<file path="config.mk">
export PLATFORM = asap7
export DESIGN_NAME = wts_key_event_scheduler
export DESIGN_NICKNAME = d
export VERILOG_FILES = /design/src/rtl/wts_pkg.sv /design/src/rtl/wts_key_event_scheduler.sv
export SDC_FILE = /design/constraint.sdc
export NUM_CORES = 1
export LEC_CHECK = 0
export BUFFER_PORTS_ARGS = -buffer_cell BUFx2_ASAP7_75t_R
export CAP_MARGIN = 15
export CORE_UTILIZATION = 45
export CORNER = WC
export DETAILED_ROUTE_END_ITERATION = 16
export PLACE_DENSITY = 0.69
export SYNTH_ARGS = -nofsm -noshare
export SYNTH_HDL_FRONTEND = slang
export SYNTH_SLANG_ARGS = --single-unit
</file>
<file path="constraint.sdc">
# times in ps, capacitances in fF
create_clock -name clk -period 1015 [get_ports clk]
set_input_delay 203 -clock clk [delete_from_list [all_inputs] [get_ports clk]]
set_output_delay 203 -clock clk [all_outputs]
set_load 3 [all_outputs]
</file>
<file path="src/rtl/wts_pkg.sv">
// Shared constants for the key event scheduler: command op encodings and slot geometry.
package wts_pkg;

  localparam logic [1:0] OP_NONE        = 2'd0;
  localparam logic [1:0] OP_KEY_ON      = 2'd1;
  localparam logic [1:0] OP_KEY_RELEASE = 2'd2;
  localparam logic [1:0] OP_KEY_OFF     = 2'd3;

  localparam int unsigned SLOT_NUM = 6;
  localparam logic [2:0]  SLOT_NOP = 3'd5;
  localparam int unsigned CH_NUM   = 5;

endpackage

</file>
<file path="src/rtl/wts_key_event_scheduler.sv">
// Rotates a six-slot schedule over channels A..E plus an idle slot, issuing one buffered
// key command per channel slot as a registered single-cycle pulse.
module wts_key_event_scheduler
  import wts_pkg::*;
(
  input  logic              clk,
  input  logic              reset,
  input  logic              enable,
  input  logic              cmd_valid,
  output logic              cmd_ready,
  input  logic [2:0]        cmd_ch,
  input  logic [1:0]        cmd_op,
  output logic [2:0]        active,
  output logic              ch_a_key_on,
  output logic              ch_a_key_release,
  output logic              ch_a_key_off,
  output logic              ch_b_key_on,
  output logic              ch_b_key_release,
  output logic              ch_b_key_off,
  output logic              ch_c_key_on,
  output logic              ch_c_key_release,
  output logic              ch_c_key_off,
  output logic              ch_d_key_on,
  output logic              ch_d_key_release,
  output logic              ch_d_key_off,
  output logic              ch_e_key_on,
  output logic              ch_e_key_release,
  output logic              ch_e_key_off,
  output logic [CH_NUM-1:0] pending,
  output logic [CH_NUM-1:0] keyed
);

  logic [2:0]                   active_q, active_d;
  logic [CH_NUM-1:0][1:0]       pend_q, pend_d;
  logic [CH_NUM-1:0][2:0]       pulse_q, pulse_d;  // per channel {off, release, on}
  logic [CH_NUM-1:0]            keyed_q, keyed_d;
  logic [CH_NUM-1:0]            issue, write;
  logic                         cmd_accept;

  always_comb begin
    if (!enable) begin
      active_d = SLOT_NOP;
    end else if (active_q == 3'(SLOT_NUM - 1)) begin
      active_d = 3'd0;
    end else begin
      active_d = active_q + 3'd1;
    end
  end

  assign cmd_accept = cmd_valid && (cmd_ch < 3'(CH_NUM)) && (cmd_op != OP_NONE);

  // Issue looks only at pend_q, so a same-cycle write never bypasses into the pulse.
  // A key_off survives a later key_release unless that key_off is leaving right now.
  always_comb begin
    issue = '0;
    write = '0;
    for (int i = 0; i < CH_NUM; i++) begin
      issue[i] = (active_d == 3'(i)) && (pend_q[i] != OP_NONE);
      write[i] = cmd_accept && (cmd_ch == 3'(i)) &&
                 !((pend_q[i] == OP_KEY_OFF) && (cmd_op == OP_KEY_RELEASE) && !issue[i]);
    end
  end

  always_comb begin
    pend_d  = pend_q;
    pulse_d = '0;
    keyed_d = keyed_q;
    for (int i = 0; i < CH_NUM; i++) begin
      if (issue[i]) begin
        pend_d[i] = OP_NONE;
        case (pend_q[i])
          OP_KEY_ON: begin
            pulse_d[i][0] = 1'b1;
            keyed_d[i]    = 1'b1;
          end
          OP_KEY_RELEASE: pulse_d[i][1] = 1'b1;
          OP_KEY_OFF: begin
            pulse_d[i][2] = 1'b1;
            keyed_d[i]    = 1'b0;
          end
          default: ;
        endcase
      end
      if (write[i]) begin
        pend_d[i] = cmd_op;
      end
    end
  end

  always_ff @(posedge clk) begin
    if (reset) begin
      active_q <= SLOT_NOP;
      pend_q   <= '0;
      pulse_q  <= '0;
      keyed_q  <= '0;
    end else begin
      active_q <= active_d;
      pend_q   <= pend_d;
      pulse_q  <= pulse_d;
      keyed_q  <= keyed_d;
    end
  end

  always_comb begin
    pending = '0;
    for (int i = 0; i < CH_NUM; i++) begin
      pending[i] = (pend_q[i] != OP_NONE);
    end
  end

  assign cmd_ready = 1'b1;
  assign active    = active_q;
  assign keyed     = keyed_q;

  assign ch_a_key_on      = pulse_q[0][0];
  assign ch_a_key_release = pulse_q[0][1];
  assign ch_a_key_off     = pulse_q[0][2];
  assign ch_b_key_on      = pulse_q[1][0];
  assign ch_b_key_release = pulse_q[1][1];
  assign ch_b_key_off     = pulse_q[1][2];
  assign ch_c_key_on      = pulse_q[2][0];
  assign ch_c_key_release = pulse_q[2][1];
  assign ch_c_key_off     = pulse_q[2][2];
  assign ch_d_key_on      = pulse_q[3][0];
  assign ch_d_key_release = pulse_q[3][1];
  assign ch_d_key_off     = pulse_q[3][2];
  assign ch_e_key_on      = pulse_q[4][0];
  assign ch_e_key_release = pulse_q[4][1];
  assign ch_e_key_off     = pulse_q[4][2];

endmodule

</file>
Word level (Yosys, flattened, before mapping)
Index checks and enable logic that the tools add are counted.

Bits in registers: 33. Input bits: 9. Output and inout port bits: 29. Word-level logic and storage cells: 145.

Add/sub/neg operators: 1. $lt $le $gt $ge: 1. Equal/unequal tests: 25. Multiplexer cells: 32. Bitwise gates (word level): 5. Reduce and logical (&&, ||, !) cells: 65.

Operator list (count): $reduce_bool A2 Y1 (16); $logic_and A1 B1 Y1 (27); $eq A2 B2 Y1 const B (11); $mux W2 (10); $mux W1 (15); $eq A3 B2 Y1 const B (4); $eq A2 B1 Y1 const B (5); $logic_not A1 Y1 (10); $pmux W1 S2 (5); $reduce_and A2 Y1 (5); $reduce_or A2 Y1 (5); $eq A3 B3 Y1 const B (3); $eq A3 B1 Y1 const B (2); $logic_not A3 Y1 (2); $mux W3 (2); $not A1 Y1 (5); $add A3 B1 Y3 const B (1); $lt A3 B3 Y1 const B (1).

Depth between registers and ports, before layout
Gate-level depths: netlist (run 1).

Depth in word-level cells: 10. Mapped depth: 6. Depth with buffers taken out: 4.

Worst setup path before layout (run 1)
Ideal clock, no wire load.

Path type: input to register. From: input port reset. To: register pulse_q, in the netlist ch_c_key_release. Library setup time: 29.9 ps. Arrival time: 394.4 ps. Required time: 985.1 ps. Path slack: 590.7 ps. Stages on the path: 5. Path buffers: 2. Cell sequence: BUFx2 -> INVx1 -> BUFx2 -> AND2x2 -> AND3x1.

Cells in the longest elaborated chain, start to end: 1.

RTL lines: start, declared (RTL line wts_key_event_scheduler.sv:7) `input logic reset,`; $reduce_or A2 Y1 (no line); end signal, assigned (RTL line wts_key_event_scheduler.sv:99) `pulse_q <= pulse_d;`; end, declared (RTL line wts_key_event_scheduler.sv:35) `logic [CH_NUM-1:0][2:0] pulse_q, pulse_d;`.

Every way passes these cells. A chain may end at the register's enable or synchronous reset.

Worst setup path after layout (run 1)
From: register active_q[0], in the netlist active[0]. To: output port active[0].

RTL lines: start, declared (RTL line wts_key_event_scheduler.sv:33) `logic [2:0] active_q, active_d;`; start signal, assigned (RTL line wts_key_event_scheduler.sv:97) `active_q <= active_d;`; end, declared (RTL line wts_key_event_scheduler.sv:13) `output logic [2:0] active,`.

No word-level cell between the ends.

==> flow_metrics.env, run 1 <==
export IMPL_ys_async_sr_fraction_pct=0
export IMPL_final_util_pct=53.8
export IMPL_power_switching_uw=12.7
export IMPL_cpPeakStageDelay_ps=140
export IMPL_drv_slew=0
export IMPL_wirelength_um=384
export IMPL_cts_clk_slew_worst_paths_ps=45
export IMPL_path_class="reg -> out"
export IMPL_drtIter0Drc=6
export IMPL_r2r_end="ch_c_key_on"
export IMPL_cap_violations=0
export IMPL_numCtsBuffers=5
export IMPL_powerDensity_nw_per_um2=1910
export IMPL_power_total_uw=51.4
export IMPL_pwr_share_seq_pct=60.8
export IMPL_vias=1633
export IMPL_p_comb_share_pct=9.4
export IMPL_grt_pass1_wl_um=650
export IMPL_die_area_sq_um=83.9
export IMPL_via_per_inst=5.87
export IMPL_min_from="pend_q[8]"
export IMPL_yosysMostFrequentCell="INVx1"
export IMPL_grt_usage_pct=5.96
export IMPL_hold_viol_final=0
export IMPL_min_period_ps=552
export IMPL_synth_top_area_share_pct=41.7
export IMPL_die_x_um=9.16
export IMPL_wire_per_inst_um=1.38
export IMPL_switching_share_pct=24.6
export IMPL_synth_cell_types=28
export IMPL_crit_chain="INVx1 -> BUFx2"
export IMPL_clockBufferDepth=2
export IMPL_worst_slew_pin_slew_ps=156
export IMPL_whs_ps=93.4
export IMPL_area_growth_pct=16.9
export IMPL_worstPathRequired_ps=812
export IMPL_hold_end="ch_e_key_off"
export IMPL_leakage_uw=0.350
export IMPL_fin_nets=235
export IMPL_min_path_cells=1
export IMPL_crit_arrival_ps=349
export IMPL_dp_cells=271
export IMPL_num_io_pins=38
export IMPL_power_share_clock_pct=29.8
export IMPL_max_freq_ghz=1.81
export IMPL_cts_setup_buffers=0
export IMPL_final_cells=278
export IMPL_finClkSkew_ps=6.46
export IMPL_synth_seq_area_share_pct=41.7
export IMPL_drive_gt1_share_pct=32.3
export IMPL_ys_flop_type="DFFHQNx1"
export IMPL_hp_class="reg -> reg"
export IMPL_path_delay_family="flip-flops"
export IMPL_crit_fanout=12
export IMPL_start_util_pct=46.1
export IMPL_place_hpwl_um=298
export IMPL_grt_overflow_total=0
export IMPL_clk_latency_ps=74
export IMPL_reg2regPathDepth=4
export IMPL_rows=26
export IMPL_grt_start_max_net_pins=18
export IMPL_synth_cells=192
export IMPL_cts_tree="built"
export IMPL_synth_fp_nets=201
export IMPL_peakVddDrop_uv=562
export IMPL_endpoint_kind="output pin"
export IMPL_rsz0062_at_grt="false"
export IMPL_cts_hold_buffers=0
export IMPL_die_height_um=9.16
export IMPL_yosys_warnings=1
export IMPL_cts_root_buf="BUFx2"
export IMPL_cts_num_sinks=33
export IMPL_r2r_start="active[0]"
export IMPL_outcome="finished, final reports clean"
export IMPL_final_setup_tns_ps=0
export IMPL_synth_common_cells="INVx1 (43), DFFHQNx1 (33), AND3x1 (16)"
export IMPL_place_gp_congestion=0.519
export IMPL_ys_top_cells_by_area="DFFHQNx1 (42%), INVx1 (8.2%), AND3x1 (6.1%)"
export IMPL_htreeDepth=2
export IMPL_path_buf_inv=2
export IMPL_slew_headroom_pct=51.4
export IMPL_core_area_sq_um=50.0
export IMPL_antenna_cells=0
export IMPL_critPathLaunchType="flip-flop"
export IMPL_syn_area_per_cell_sq_um=0.120
export IMPL_ant_nets=0
export IMPL_syn_cell_area_sq_um=23.1
export IMPL_route_detailed_drc=0
export IMPL_drt_pass1_iter_count=2
export IMPL_port_buffers=36
export IMPL_synth_largest_area_cell="DFFHQNx1"
export IMPL_finalSetupViolCount=0
export IMPL_first_global_vias=1507
export IMPL_power_internal_uw=38.4
export IMPL_cts_repair_resize_count=0
export IMPL_fin_crit_sh_pct=54.4
export IMPL_r2r_setup_slack_ps=627
export IMPL_critPathSlowestCell="DFFHQNx1"
export IMPL_synth_seq_cells=33
## power by group through the flow
stage                     clock (uW)  sequential [uW]  combinational (uW)
after detailed placement           0             32.5                4.86
after global placement             0             32.5                4.83
after floorplan                    0             32.3                3.77
after CTS                       15.6             31.2                4.86
after global routing            16.4             31.3                5.10
final                           15.3             31.2                4.82
## cells in the final DEF (no fill, tap or decap), types with 3 or more instances in the layout
master / netlist / layout
NAND2x1: 9 / 9
INVx1: 43 / 43
AOI21x1: 7 / 7
OA211x2: 6 / 6
AND4x1: 5 / 5
DFFHQNx1: 33 / 33
OR3x1: 9 / 9
AND2x2: 8 / 8
AND3x1: 16 / 16
OR4x1: 7 / 7
OA21x2: 6 / 6
AO21x1: 6 / 6
NOR2x1: 6 / 6
OAI21x1: 3 / 3
BUFx2: 7 / 42
## metrics by stage
step	area (sq um)	worst slack, ps
2_1_floorplan	23.1	591
3_3_place_gp	26.4	493
3_5_place_dp	26.4	492
4_1_cts	26.9	461
5_1_grt	26.9	438
6_report	26.9	463
## state kept, by name (all words and copies together) (netlist names)
signal	count
ch_a_key_off	1
ch_c_key_on	1
ch_c_key_off	1
ch_b_key_on	1
ch_b_key_off	1
ch_b_key_release	1
ch_a_key_release	1
ch_d_key_on	1
ch_c_key_release	1
ch_e_key_on	1
ch_e_key_off	1
ch_d_key_off	1
ch_d_key_release	1
ch_a_key_on	1
pend_q	10
ch_e_key_release	1
active	3
keyed	5
## per-layer routing
metal / vias up / GRT usage [%] / wire, um
M5: 0 / 2.55 / 15
M4: 22 / 2.59 / 25
M1: 699 / - / -
M3: 64 / 10.9 / 181
M2: 848 / 13.3 / 162
M7: - / 0 / 0
M6: 0 / 0 / 0
## worst max path at each step
stage,start,end,slack [ps],depth (start not counted)
global placement,reset,pend_q[7],493,5
floorplan,reset,ch_c_key_release,591,5
detailed placement,reset,pend_q[6],492,5
finish,active[0],active[0],463,2
global route,active[0],active[0],438,2
CTS,active[0],active[0],461,2
## layout make-up
type / count / area, sq um
tap: 52 / 1.52
inverter: 45 / 2.00
tie: 1 / 0.0437
timing repair buffer: 36 / 2.62
multi-input combinational: 104 / 10.6
fill: 315 / 23.1
clock buffer: 7 / 0.554
sequential: 33 / 9.62
## cell families (layout without fill, tap and decap cells)
group | Yosys count | in the layout | share of synthesized area, %
AND/OR/NAND/NOR | 69 | 69 | 28.0
other | 1 | 1 | 0.190
flip-flops | 33 | 33 | 41.7
buffers and inverters | 54 | 88 | 12.1
AO/OA/AOI/OAI | 35 | 35 | 18.0
No activity file was read; power rests on OpenSTA's default activity.
==> run 2, diff against run 1 <==
- ABC_AREA: unset -> 1
- PLACE_DENSITY: 0.69 -> 0.68
- clock period: 1015 -> 510 ps (I/O delays scaled with it)
==> flow_metrics.env, run 2 <==
export IMPL_grt_pass1_wl_um=684
export IMPL_synth_seq_cells=33
export IMPL_finalSetupViolCount=0
export IMPL_fin_nets=263
export IMPL_start_util_pct=47.1
export IMPL_synth_cell_types=25
export IMPL_syn_cell_area_sq_um=25.7
export IMPL_ys_async_sr_fraction_pct=0
export IMPL_leakage_uw=0.358
export IMPL_wire_per_inst_um=1.26
export IMPL_drt_m2_wl_um=170
export IMPL_first_global_vias=1661
export IMPL_drv_slew=0
export IMPL_synth_largest_area_cell="DFFHQNx1"
export IMPL_fin_crit_sh_pct=83.0
export IMPL_wl_m4_um=26
export IMPL_hold_viol_final=0
export IMPL_grt_start_max_net_pins=16
export IMPL_num_io_pins=38
export IMPL_wirelength_um=390
export IMPL_regMostFlops="pend_q"
export IMPL_grt_usage_pct=5.86
export IMPL_drt_pass1_iter_count=3
export IMPL_grt_overflow_total=0
export IMPL_cap_violations=0
export IMPL_synthXorXnorAreaFrac_pct=0
export IMPL_critPathLaunchType="flip-flop"
export IMPL_final_common_cell="INVx1"
export IMPL_die_x_um=9.56
export IMPL_largest_reg_flops=10
export IMPL_die_area_sq_um=91.5
export IMPL_clk_latency_ps=76
export IMPL_cts_num_sinks=33
export IMPL_worstPathRequired_ps=562
export IMPL_dp_cells=301
export IMPL_antenna_cells=0
export IMPL_path_class="reg -> reg"
export IMPL_port_buffers=36
export IMPL_max_freq_ghz=2.36
export IMPL_powerDensity_nw_per_um2=3590
export IMPL_wl_m3_um=170
export IMPL_final_setup_tns_ps=0
export IMPL_peakVddDrop_uv=932
export IMPL_synthAdderAreaFrac_pct=0
export IMPL_worst_slew_pin_slew_ps=205
export IMPL_synth_seq_area_share_pct=37.4
export IMPL_numCtsBuffers=5
export IMPL_cts_clk_slew_worst_paths_ps=51
export IMPL_synthSimpleGateAreaFrac_pct=35.0
export IMPL_synth_common_cells="INVx1 (44), NAND2x1 (39), DFFHQNx1 (33)"
export IMPL_rsz0062_at_grt="false"
export IMPL_min_period_ps=423
export IMPL_place_hpwl_um=318
export IMPL_synth_top_area_share_pct=37.4
export IMPL_ys_top_cells_by_area="DFFHQNx1 (37%), NAND2x1 (13%), AOI21x1 (8.2%)"
export IMPL_layout_common_cells="INVx1 (44), BUFx2 (43), NAND2x1 (39), DFFHQNx1 (33), NOR2x1 (23)"
export IMPL_vias=1668
export IMPL_synth_fp_nets=227
export IMPL_core_area_sq_um=54.7
export IMPL_clockBufferDepth=2
export IMPL_synth_compound_area_share_pct=15.6
export IMPL_cts_repair_resize_count=0
export IMPL_crit_fanout=8
export IMPL_die_height_um=9.56
export IMPL_cts_tree="built"
export IMPL_area_growth_pct=15.9
export IMPL_htreeDepth=2
export IMPL_drive_gt1_share_pct=24.7
export IMPL_via_per_inst=5.40
export IMPL_cts_hold_buffers=0
export IMPL_fill_cells=321
export IMPL_rows=27
export IMPL_yosysMostFrequentCell="INVx1"
export IMPL_hp_class="in -> reg"
export IMPL_endpoint_kind="flip-flop"
export IMPL_crit_arrival_ps=476
export IMPL_final_cells=309
export IMPL_ant_nets=0
export IMPL_drtIter0Drc=8
export IMPL_place_gp_congestion=0.504
export IMPL_yosys_warnings=1
export IMPL_syn_area_per_cell_sq_um=0.118
export IMPL_slew_headroom_pct=35.8
export IMPL_finClkSkew_ps=8.75
export IMPL_cts_setup_buffers=0
export IMPL_synth_comb_area_leader="simple AND/OR/NAND/NOR gates"
export IMPL_synth_cells=218
export IMPL_route_detailed_drc=0
export IMPL_outcome="finished, final reports clean"
export IMPL_cts_root_buf="BUFx2"
export IMPL_ys_flop_type="DFFHQNx1"
## run 2: changes by cell type after synthesis, sizes merged, moves of 6 or more
| cell | previous run | this run |
|---|---|---|
| NAND2 | 9 | 41 |
| NOR2 | 6 | 24 |
| AND3 | 16 | 2 |
| AOI21 | 7 | 18 |
| OR3 | 9 | 2 |
| OR4 | 9 | 2 |
| AO21 | 8 | 2 |
| OA211 | 6 | 0 |
## run 2: worst max-delay path, cell delays in order, from the launching register on
cell      delay [ps]
DFFHQNx1         152
NOR2x1            49
NAND2x1           36
NAND2x2           35
NAND2x1           46
OA21x2            48
NAND2x1           16
AOI21x1           18
## run 2: kinds of logic after synthesis
family,after synthesis
AO/OA/AOI/OAI,34
AND/OR/NAND/NOR,93
buffers and inverters,57
flip-flops,33
other,1
## run 2: power by group
group          internal, uW  leakage, uW  switching, uW
logic                  3.80        0.265           8.54
clock network          12.7      0.00860           19.8
registers              60.7       0.0846           1.13
total                  77.2        0.358           29.5
## run 2: metrics by stage
stage	hold slack, ps	utilization, %	setup slack (ps)	cell area (sq um)	total power, uW
after global routing	71.5	54.5	70.9	29.8	111
final	74.9	54.5	86.6	29.8	107
after CTS	72.6	54.5	88.5	29.8	108
after global placement	78.2	53.4	99.8	29.2	77.2
after floorplan	75.6	-	158	25.7	75.3
after detailed placement	78.6	53.4	94.7	29.2	77.2
## run 2: area by class of cell
class                           instances  area (sq um)  area share [%]
Tie cell                                1        0.0437           0.147
Timing Repair Buffer                   37          2.70            9.04
Clock inverter                          1        0.0729           0.244
Clock buffer                            7         0.554            1.86
Tap cell                               54          1.57            5.28
Multi-Input combinational cell        127          13.0            43.7
Sequential cell                        33          9.62            32.3
Inverter                               49          2.23            7.48
## run 2: worst paths after layout
path / start / endpoint / slack (ps) / cells after the start
worst max-delay path: active[0] / pend_q[9] / 87 / 7
worst min-delay path: cmd_op[0] / pend_q[4] / 75 / 3
worst max register to register: active[0] / pend_q[9] / 87 / 7
worst min register to register: keyed[0] / keyed[0] / 78 / 1
## run 2: metal layers
metal  global-route usage, %  share of wire (%)  vias up
M3                      10.8                 44       53
M6                         0                  0        0
M4                      2.53                6.7       24
M2                      12.6                 44      859
M5                      2.74                5.9        0
M1                         -                  -      732
M7                         0                  0        -
==> run 3, diff against run 2 <==
- PLACE_DENSITY: 0.68 -> 0.71
- clock period: 510 -> 365 ps (I/O delays scaled with it)
==> flow_metrics.env, run 3 (synthesis gave the netlist of run 2 again) <==
export IMPL_vias=1769
export IMPL_endpoint_kind="flip-flop"
export IMPL_cts_num_sinks=33
export IMPL_die_height_um=9.56
export IMPL_drtIter0Drc=12
export IMPL_die_x_um=9.56
export IMPL_fin_nets=271
export IMPL_worst_slew_pin_slew_ps=97.7
export IMPL_outcome="finished, final reports clean"
export IMPL_place_gp_congestion=0.500
export IMPL_critPathLaunchType="flip-flop"
export IMPL_cts_clk_slew_worst_paths_ps=47
export IMPL_drt_pass1_iter_count=2
export IMPL_hold_viol_final=0
export IMPL_finClkSkew_ps=7.97
export IMPL_drive_gt1_share_pct=28.0
export IMPL_setup_ws_ps=7.72
export IMPL_cts_root_buf="BUFx2"
export IMPL_num_io_pins=38
export IMPL_grt_overflow_total=0
export IMPL_rows=27
export IMPL_clockBufferDepth=2
export IMPL_finalSetupViolCount=0
export IMPL_power_total_uw=151
export IMPL_crit_arrival_ps=415
export IMPL_max_freq_ghz=2.80
export IMPL_first_global_vias=1688
export IMPL_hp_class="in -> reg"
export IMPL_drv_slew=0
export IMPL_regMostFlops="pend_q"
export IMPL_wire_per_inst_um=1.30
export IMPL_numCtsBuffers=5
export IMPL_port_buffers=36
export IMPL_start_util_pct=47.1
export IMPL_power_share_clock_pct=30.2
export IMPL_wirelength_um=409
export IMPL_ant_nets=0
export IMPL_grt_start_max_net_pins=16
export IMPL_min_period_ps=357
export IMPL_crit_top_cell="OAI21x1"
export IMPL_area_growth_pct=19.1
export IMPL_htreeDepth=2
export IMPL_grt_pass1_wl_um=715
export IMPL_critPathSlowestCell="DFFHQNx1"
export IMPL_clk_latency_ps=74
export IMPL_leakage_uw=0.378
export IMPL_via_per_inst=5.62
export IMPL_cap_violations=0
export IMPL_peakVddDrop_uv=1260
export IMPL_fin_crit_sh_pct=97.9
export IMPL_power_switching_uw=39.7
export IMPL_power_internal_uw=111
export IMPL_crit_fanout=8
export IMPL_worstPathRequired_ps=422
export IMPL_path_buf_inv=2
export IMPL_largest_reg_flops=10
export IMPL_final_common_cell="BUFx2"
export IMPL_die_area_sq_um=91.5
export IMPL_core_area_sq_um=54.7
export IMPL_crit_chain="BUFx6f -> OAI21x1 -> INVx2 -> NAND2x2 -> NOR2x2 -> OAI21x1 -> NAND3x1 -> AOI21x1"
export IMPL_cts_tree="built"
export IMPL_route_detailed_drc=0
export IMPL_cpPeakStageDelay_ps=89
export IMPL_pwr_share_seq_pct=56.6
export IMPL_rsz0062_at_grt="true"
export IMPL_grt_usage_pct=6.16
export IMPL_whs_ps=39.1
export IMPL_path_class="reg -> reg"
export IMPL_path_delay_family="simple AND/OR/NAND/NOR gates"
export IMPL_cts_hold_buffers=0
export IMPL_p_comb_share_pct=13.3
export IMPL_pre_cts_slack_ps=3.20
export IMPL_antenna_cells=0
export IMPL_powerDensity_nw_per_um2=4930
export IMPL_slew_headroom_pct=69.5
export IMPL_place_hpwl_um=337
export IMPL_switching_share_pct=26.2
export IMPL_layout_common_cells="BUFx2 (46), INVx1 (42), NAND2x1 (37), DFFHQNx1 (33), NOR2x1 (23)"
## run 3: cell count changes in the layout (fill, tap and decap cells not counted), sizes merged
cell  change
BUF       +7
INV       -1
## run 3: timing repair
action,in CTS,in global routing
setup buffers,1,2
setup endpoints to repair,5,13
pin swaps,0,6
resized for setup,0,4
cloned,0,0
## run 3: metal layers
metal | vias to the layer above | wire length, um | track usage, %
M2 | 930 | 164 | 13.6
M7 | - | 0 | 0
M6 | 0 | 0 | 0
M5 | 0 | 16 | 2.06
M4 | 22 | 33 | 3.03
M3 | 71 | 193 | 11.4
M1 | 746 | - | -
## run 3: layout make-up
class | count | area, sq um
Clock buffer | 6 | 0.569
Inverter | 49 | 2.26
Tap cell | 54 | 1.57
Timing Repair Buffer | 45 | 3.46
Sequential cell | 33 | 9.62
Multi-Input combinational cell | 127 | 13.2
Fill cell | 313 | 24.0
Tie cell | 1 | 0.0437
## run 3: worst register-to-register path: stages (launching register included)
cell and delay [ps]:
DFFHQNx1 89, BUFx6f 41, OAI21x1 30, INVx2 19, NAND2x2 35, NOR2x2 37, OAI21x1 45, NAND3x1 25
AOI21x1 19
## run 3: final timing paths
kind	startpoint	endpoint	slack [ps]	cells after the start
max	active[0]	pend_q[5]	8	8
min	cmd_op[0]	pend_q[4]	39	3
max reg2reg	active[0]	pend_q[5]	8	8
min reg2reg	keyed[0]	keyed[0]	78	1
## run 3: power by group through the flow
stage	clock network, uW	logic (uW)	registers, uW
floorplan	0	15.8	89.4
global placement	0	19.2	89.4
detailed placement	0	19.3	89.4
CTS	46.4	19.7	85.6
global route	49.1	21.2	85.6
finish	45.6	20.1	85.6
## run 3: per-stage QoR
stage               area [sq um]  std cells  setup TNS, ps  util [%]
finish                      30.7        315              0      56.1
global route                30.7        315          -14.9      56.1
CTS                         30.4        313              0      55.5
detailed placement          29.7        306              0      54.2
global placement            29.7        306              0      54.2
floorplan                   25.7        218              0         -
